## src/rtl/cache_write_buffer.sv

```systemverilog
// Posted-write buffer between a cache and its memory controller. Writes drain
// in order; reads hit the youngest buffered copy or go to memory ahead of the drain.
module cache_write_buffer #(
   parameter int WORD_WIDTH = 32,
   parameter int ADDR_WIDTH = 12,
   parameter int DEPTH      = 4
) (
   input  logic                  clk,
   input  logic                  rst,
   input  logic                  req_valid,
   input  logic                  req_rw,
   input  logic [ADDR_WIDTH-1:0] req_addr,
   input  logic [WORD_WIDTH-1:0] req_wdata,
   output logic                  req_done,
   output logic [WORD_WIDTH-1:0] resp_data,
   output logic                  mem_valid,
   output logic                  mem_rw,
   output logic [ADDR_WIDTH-1:0] mem_addr,
   output logic [WORD_WIDTH-1:0] mem_wdata,
   input  logic                  mem_ack,
   input  logic [WORD_WIDTH-1:0] mem_rdata,
   output logic                  empty
);
   // state | meaning
   // IDLE  | no memory transaction outstanding
   // WRITE | head entry being written to memory
   // READ  | read miss outstanding at memory
   // RESP  | one-cycle read completion with memory data
   typedef enum logic [1:0] {IDLE, WRITE, READ, RESP} state_t;

   localparam int PW = $clog2(DEPTH);
   localparam logic [PW:0] FULL = (PW+1)'(DEPTH);

   state_t state, state_nxt;

   logic [ADDR_WIDTH-1:0] buf_addr [DEPTH];
   logic [WORD_WIDTH-1:0] buf_data [DEPTH];
   logic [PW-1:0]         wr_ptr, rd_ptr;
   logic [PW:0]           count;
   logic                  hit_q;

   logic                  is_write, is_read, push, pop;
   logic                  read_eval, hit, hit_take, read_miss;
   logic [WORD_WIDTH-1:0] hit_data;
   logic [ADDR_WIDTH-1:0] head_addr;
   logic [WORD_WIDTH-1:0] head_data;

   assign is_write = req_valid & req_rw;
   assign is_read  = req_valid & ~req_rw;
   assign pop      = (state == WRITE) & mem_ack;
   // A full buffer still accepts a write in the cycle its head retires.
   assign push     = is_write & ((count != FULL) | pop);

   // hit_q blocks the pulse cycle so a held read is not answered twice
   assign read_eval = is_read & ~hit_q & ((state == IDLE) | (state == WRITE));
   assign hit_take  = read_eval & hit;
   assign read_miss = read_eval & ~hit & (state == IDLE);

   // Oldest to youngest so the last match wins.
   always_comb begin
      hit      = 1'b0;
      hit_data = '0;
      for (int i = 0; i < DEPTH; i++) begin
         if (((PW+1)'(i) < count) && (buf_addr[rd_ptr + PW'(i)] == req_addr)) begin
            hit      = 1'b1;
            hit_data = buf_data[rd_ptr + PW'(i)];
         end
      end
   end

   // From empty, the entry being pushed this cycle becomes the head.
   assign head_addr = (count == '0) ? req_addr  : buf_addr[rd_ptr];
   assign head_data = (count == '0) ? req_wdata : buf_data[rd_ptr];

   always_comb begin
      state_nxt = state;
      case (state)
         IDLE: begin
            if (read_miss)                     state_nxt = READ;
            else if ((count != '0) || push)    state_nxt = WRITE;
         end
         WRITE:   if (mem_ack) state_nxt = IDLE;
         READ:    if (mem_ack) state_nxt = RESP;
         RESP:    state_nxt = IDLE;
         default: state_nxt = IDLE;
      endcase
   end

   assign req_done = push | hit_q | (state == RESP);
   assign empty    = (count == '0) && (state != WRITE);

   always_ff @(posedge clk) begin
      if (push) begin
         buf_addr[wr_ptr] <= req_addr;
         buf_data[wr_ptr] <= req_wdata;
      end
   end

   always_ff @(posedge clk) begin
      if (rst) begin
         state     <= IDLE;
         wr_ptr    <= '0;
         rd_ptr    <= '0;
         count     <= '0;
         hit_q     <= 1'b0;
         resp_data <= '0;
         mem_valid <= 1'b0;
         mem_rw    <= 1'b0;
         mem_addr  <= '0;
         mem_wdata <= '0;
      end else begin
         state <= state_nxt;
         hit_q <= hit_take;

         if (push) wr_ptr <= wr_ptr + PW'(1);
         if (pop)  rd_ptr <= rd_ptr + PW'(1);
         if (push && !pop)      count <= count + (PW+1)'(1);
         else if (pop && !push) count <= count - (PW+1)'(1);

         if (hit_take)                      resp_data <= hit_data;
         else if ((state == READ) && mem_ack) resp_data <= mem_rdata;

         if ((state == IDLE) && (state_nxt == READ)) begin
            mem_valid <= 1'b1;
            mem_rw    <= 1'b0;
            mem_addr  <= req_addr;
            mem_wdata <= '0;
         end else if ((state == IDLE) && (state_nxt == WRITE)) begin
            mem_valid <= 1'b1;
            mem_rw    <= 1'b1;
            mem_addr  <= head_addr;
            mem_wdata <= head_data;
         end else if (mem_ack && ((state == WRITE) || (state == READ))) begin
            mem_valid <= 1'b0;
         end
      end
   end

endmodule

```

## config.mk

```make
export PLATFORM = ihp-sg13g2
export DESIGN_NAME = cache_write_buffer
export DESIGN_NICKNAME = d
export VERILOG_FILES = /design/src/rtl/cache_write_buffer.sv
export SDC_FILE = /design/constraint.sdc
export NUM_CORES = 1
export LEC_CHECK = 0
export ABC_AREA = 0
export BUFFER_PORTS_ARGS = -buffer_cell sg13g2_buf_2
export CAP_MARGIN = 25
export CORE_MARGIN = 30
export CORE_UTILIZATION = 65
export CTS_CLUSTER_SIZE = 4
export DETAILED_ROUTE_END_ITERATION = 10
export PLACE_DENSITY = 0.84
export SLEW_MARGIN = 10
export SYNTH_ARGS = -nofsm -noshare
export SYNTH_HDL_FRONTEND = slang
export SYNTH_SLANG_ARGS = --single-unit
```

## constraint.sdc

```tcl
create_clock -name clk -period 3.9 [get_ports clk]
set_clock_uncertainty 0.15 [all_clocks]
set_input_delay 0.585 -clock clk [delete_from_list [all_inputs] [get_ports clk]]
set_output_delay 0.585 -clock clk [all_outputs]
set_load 0.01 [all_outputs]
```

# == Word-level counts from Yosys, hierarchy flattened ==
# Memories as Yosys holds them, arrays and structs flattened. A register that Yosys moved wholly into a read port is not among the register bits.
# Index checks and enable logic that the tools add are counted.
# classes
reduce_logical,23
magnitude_cmp,4
eq_ne,11
n_addsub,6
n_mux,30
bitwise,16
# ops
op,n
$mux W32,7
$eq A12 B12 Y1,4
$mux W12,3
$mux W2,8
$logic_and A1 B1 Y1,11
$and A1 B1 Y1,9
$mux W1,9
$pmux W2 S4,1
$eq A2 B2 Y1 const B,3
$lt A1 B3 Y1 const A,2
$lt A2 B3 Y1 const A,2
$mux W3,2
$reduce_bool A2 Y1,3
$reduce_bool A3 Y1,2
$add A2 B1 Y2 const B,2
$add A2 B2 Y2 const B,2
$eq A2 B1 Y1 const B,2
$or A1 B1 Y1,4
$add A3 B1 Y3 const B,1
$logic_not A3 Y1,1
$ne A3 B3 Y1 const B,1
$not A1 Y1,3
$sub A3 B1 Y3 const B,1
$logic_not A1 Y1,2
4 further kinds,5
# word_totals
reg_bits,88
out_inout_bits,80
ram_bits,176
elab_cells,102
n_memories,2
# memory_table
name,depth,word_bits,rd,rd_clocked_by_memory_dff,wr,line,source
buf_data,4,32,4,1,1,37,logic [WORD_WIDTH-1:0] buf_data [DEPTH];
buf_addr,4,12,4,1,1,36,logic [ADDR_WIDTH-1:0] buf_addr [DEPTH];

# == Depth between registers and ports, before layout ==
# An unclocked memory read counts as a cell.
# logic_depth
ltp_word,16
mapped_depth,15
ltp_nobuf,8

# == Worst setup path after synthesis ==
# Ideal clock, no wire load.
# synth_timing
path_type,in2reg
start,in req_addr[1]
end,reg mem_wdata[10]
stages,13
arrival_time_ps,1946
path_slack_ps,1665
path_buffers,5
required_time_ps,3612
cell_sequence,buf_2 -> or2_1 -> mux2_1 -> nand4_1 -> or4_1 -> or4_1 -> buf_1 -> nand4_1 -> buf_8 -> nand2_2 -> buf_4 -> buf_8 -> a221oi_1
# synth_via
elab_chain_cells,14
elab_cells_between_ends,22
cone_classes,6 x eq/ne; 6 x mux; 3 x bitwise; 7 x reduce/logical
# synth_rtl
element,line,source
"start, declared",12,"input logic [ADDR_WIDTH-1:0] req_addr,"
$eq A12 B12 Y1,64,if (((PW+1)'(i) < count) && (buf_addr[rd_ptr + PW'(i)] == req_addr)) begin
$logic_and A1 B1 Y1,64,
$mux W1 (3 in a row),64,
$mux W1 (*),64,
$not A1 Y1 (*),57,assign read_miss = read_eval & ~hit & (state == IDLE);
$and A1 B1 Y1 (*) (2 in a row),57,
$mux W2 (*),79,if (read_miss) state_nxt = READ;
$pmux W2 S4 (*),77,case (state)
$eq A2 B2 Y1,123,if ((state == IDLE) && (state_nxt == READ)) begin
$logic_and A1 B1 Y1,123,
$reduce_or A2 Y1 (no line),-,
"end signal, assigned",132,mem_wdata <= head_data;
"end, declared",19,"output logic [WORD_WIDTH-1:0] mem_wdata,"
# Mark *: on every way between the ends. The rest lies on a longest branch, timed or not.
# A chain may end at the register's enable or synchronous reset.

# == Final worst setup path ==
# layout_timing
start,reg rd_ptr[1]
end,reg mem_wdata[9]
# layout_via
elab_chain_cells,15
elab_cells_between_ends,23
cone_classes,3 x add/sub; 5 x eq/ne; 5 x mux; 3 x bitwise; 6 x reduce/logical; 1 x memory
# layout_rtl
element,line,source
"start, declared",38,"logic [PW-1:0] wr_ptr, rd_ptr;"
"start signal, assigned",116,if (pop) rd_ptr <= rd_ptr + PW'(1);
$add A2 B1 Y2,64,
$mem_v2 Z4 W12 (*),-,
$eq A12 B12 Y1,64,
$logic_and A1 B1 Y1,64,
$mux W1 (2 in a row),64,
$mux W1 (*),64,
$not A1 Y1 (*),57,
$and A1 B1 Y1 (*) (2 in a row),57,
$mux W2 (*),79,
$pmux W2 S4 (*),77,
$eq A2 B2 Y1,123,
$logic_and A1 B1 Y1,123,
$reduce_or A2 Y1 (no line),-,
# Marked as above.

==> impl_metrics.yaml <==
status:
  outcome: "complete, but fails checks"
  violations: "fanout limit"
floorplan:
  die_h_um: 290
  num_tap_cells: 0
  initial_core_util: 0.660
  core_area_mm2: 0.0521
  dieArea_mm2: 0.0842
  die_w_um: 290
  rows: 60
  io_pins: 161
placement:
  dp.cells: 1955
  port_buffers: 160
  globalplace.congestion: 0.585
  dpl_worst_slack_ns: 0.812
  dp_hpwl_um: 58500
grt:
  grt_pass1_vias: 15200
  grt_use_total: 0.125
  grt_max_degree: 17
  grt.overflow.total: 0
  grt_pass1_wl_um: 122000
  antenna_found_initial: 1
layout:
  n_fill_cell: 1757
  seqCellArea_mm2: 0.0130
  area.growth.synth_to_final_pct: 16.5
  multi_input_area_mm2: 0.0176
  final_common_cell: "mux2_1"
  final_core_util: 0.769
  design.final.nets: 2122
  final_cells: 2053
  drive_gt1_frac: 0.131
  antenna-diode-count: 0
  layout_common_cells: "mux2_1, dfrbpq_1, tiehi, buf_1, mux4_1"
critical_path:
  required_ns: 4.00
  crit_type: "flop to flop"
  startpoint_type: "flop"
  critPathCaptureType: "flop"
  worstPathArrival_ns: 3.43
  crit_fanout: 8
clocking:
  numCtsBuffers: 84
  clock_latency_ns: 0.40
  postCtsHoldBufs: 0
  cts_tree: "done"
  post_cts_resized: 0
  cts_setup_buffers: 0
  clk_transition_reported_paths_ns: 0.02
  clock-sinks: 266
  cts_root_buf: "buf_8"
  htree_levels: 4
  cts_max_path_buffers: 3
sta:
  worst_slack_ns: 0.569
  hold_violations: 0
  slew_headroom: 0.560
  rsz0062_at_grt: "false"
  drv_slew: 0
  tightestPinTransition_ns: 1.10
  clock.fmax_ghz: 0.300
  drv_fanout: 1
  timing.setup.tns_ns: 0
  finalCriticalPeriod_ns: 3.33
  fin_crit_sh: 0.854
  setup_viol: 0
route:
  initialDrtViolationCount: 1374
  drc_errors: 0
  routedWlPerCell_um: 40.4
  drtAntennaViolNets: 0
  via_count: 15100
  wirelength_um: 82900
  viasPerCell: 7.36
  drt_pass1_iterations: 5
yosys:
  yosysSeqAreaShare: 0.378
  yosys_most_used_dff: "dfrbpq_1"
  synth_seq_cells: 266
  synth_area_mm2: 0.0344
  yosys.area.top_type: "dfrbpq_1"
  yosys-top-cells-area: "dfrbpq_1, mux4_1, mux2_1, buf_1, a221oi_1"
  ys_warn_count: 1
  synthCells: 1723
  ys_types: 36
  netlist.area_leader.share: 0.378
  synth_area_per_cell_um2: 20.0
power:
  ir_drop_uv: 8170
  p_leak_nw: 1130
  powerDensity_mw_per_mm2: 292
  total_power_mw: 11.7
run:
  maxCapViolCount: 0
min_path:
  hold_class: "flop to flop"
cells in the mapped netlist, types with 7 or more instances:
master	n
a21oi_1	16
inv_1	50
buf_1	282
nand3b_1	36
xnor2_1	47
nor2_1	85
buf_4	13
nand4_1	19
nand3_1	23
and2_1	7
nand2b_1	10
dfrbpq_1	266
mux2_1	298
or3_1	15
a221oi_1	78
and4_1	32
buf_8	22
buf_2	67
nand2_1	63
nor3_1	8
o21ai_1	81
or2_1	8
mux4_1	165
critical path, cell delays in order (launching register included):
cell      delay, ns
dfrbpq_1       0.24
buf_1          0.23
buf_1          0.25
mux4_1         0.31
xnor2_1        0.18
nand4_1        0.23
nor4_2         0.17
nand4_1        0.35
nand4_1        0.27
nand2_2        0.26
buf_1          0.19
buf_1          0.16
a221oi_1       0.19
sequential cells by signal, indices dropped and copies added (netlist names), named ones only:
name / cells
mem_addr: 12
buf_data: 128
mem_rw: 1
count: 3
state: 2
rd_ptr: 2
wr_ptr: 2
resp_data: 32
hit_q: 1
buf_addr: 48
mem_wdata: 32
mem_valid: 1
per-layer routing:
metal / wire length, um / GRT usage / vias to the layer above
Metal5: 157 / 0 / -
Metal4: 5640 / 0.00725 / 25
Metal3: 37200 / 0.200 / 807
Metal2: 39900 / 0.303 / 7323
Metal1: - / - / 6951
per-stage QoR:
step | hold WS, ns | instance area, um^2
floorplan | 0.142 | 36400
global placement | 0.135 | 35700
detailed placement | 0.133 | 35700
CTS | 0.141 | 40100
global route | 0.160 | 40100
finish | 0.139 | 40100
cell type report:
cell class              count  area share
clock buffers              97       0.109
clock inverters             1    0.000181
inverters                  51     0.00696
multi-input cells        1018       0.439
flip-flops and latches    266       0.325
tie cells                 266      0.0481
repair buffers            354      0.0716
path summary, 6_finish.rpt:
check	cells after the start	start	slack, ns	endpoint
min	2	mem_rw	0.14	mem_rw
max	12	rd_ptr[1]	0.57	mem_wdata[9]
max reg2reg	12	rd_ptr[1]	0.57	mem_wdata[9]
min reg2reg	2	mem_rw	0.14	mem_rw
report_power, final:
group	internal, mW	switching, mW	total (mW)
clock network	3.58	1.28	4.85
logic	1.07	0.933	2.00
registers	4.41	0.453	4.86
total	9.05	2.66	11.7
logic make-up (layout without fill, tap and decap cells):
family          count (synthesis)  count (layout)  share of synthesized area
simple gates                  326             326                     0.0916
buf+inv                       438             503                      0.110
mux                           463             463                      0.340
compound gates                182             182                     0.0607
xor+xnor                       47              47                     0.0198
flops                         266             266                      0.378
other cells                     1             266                   0.000211
No activity file was read; power rests on OpenSTA's default activity.
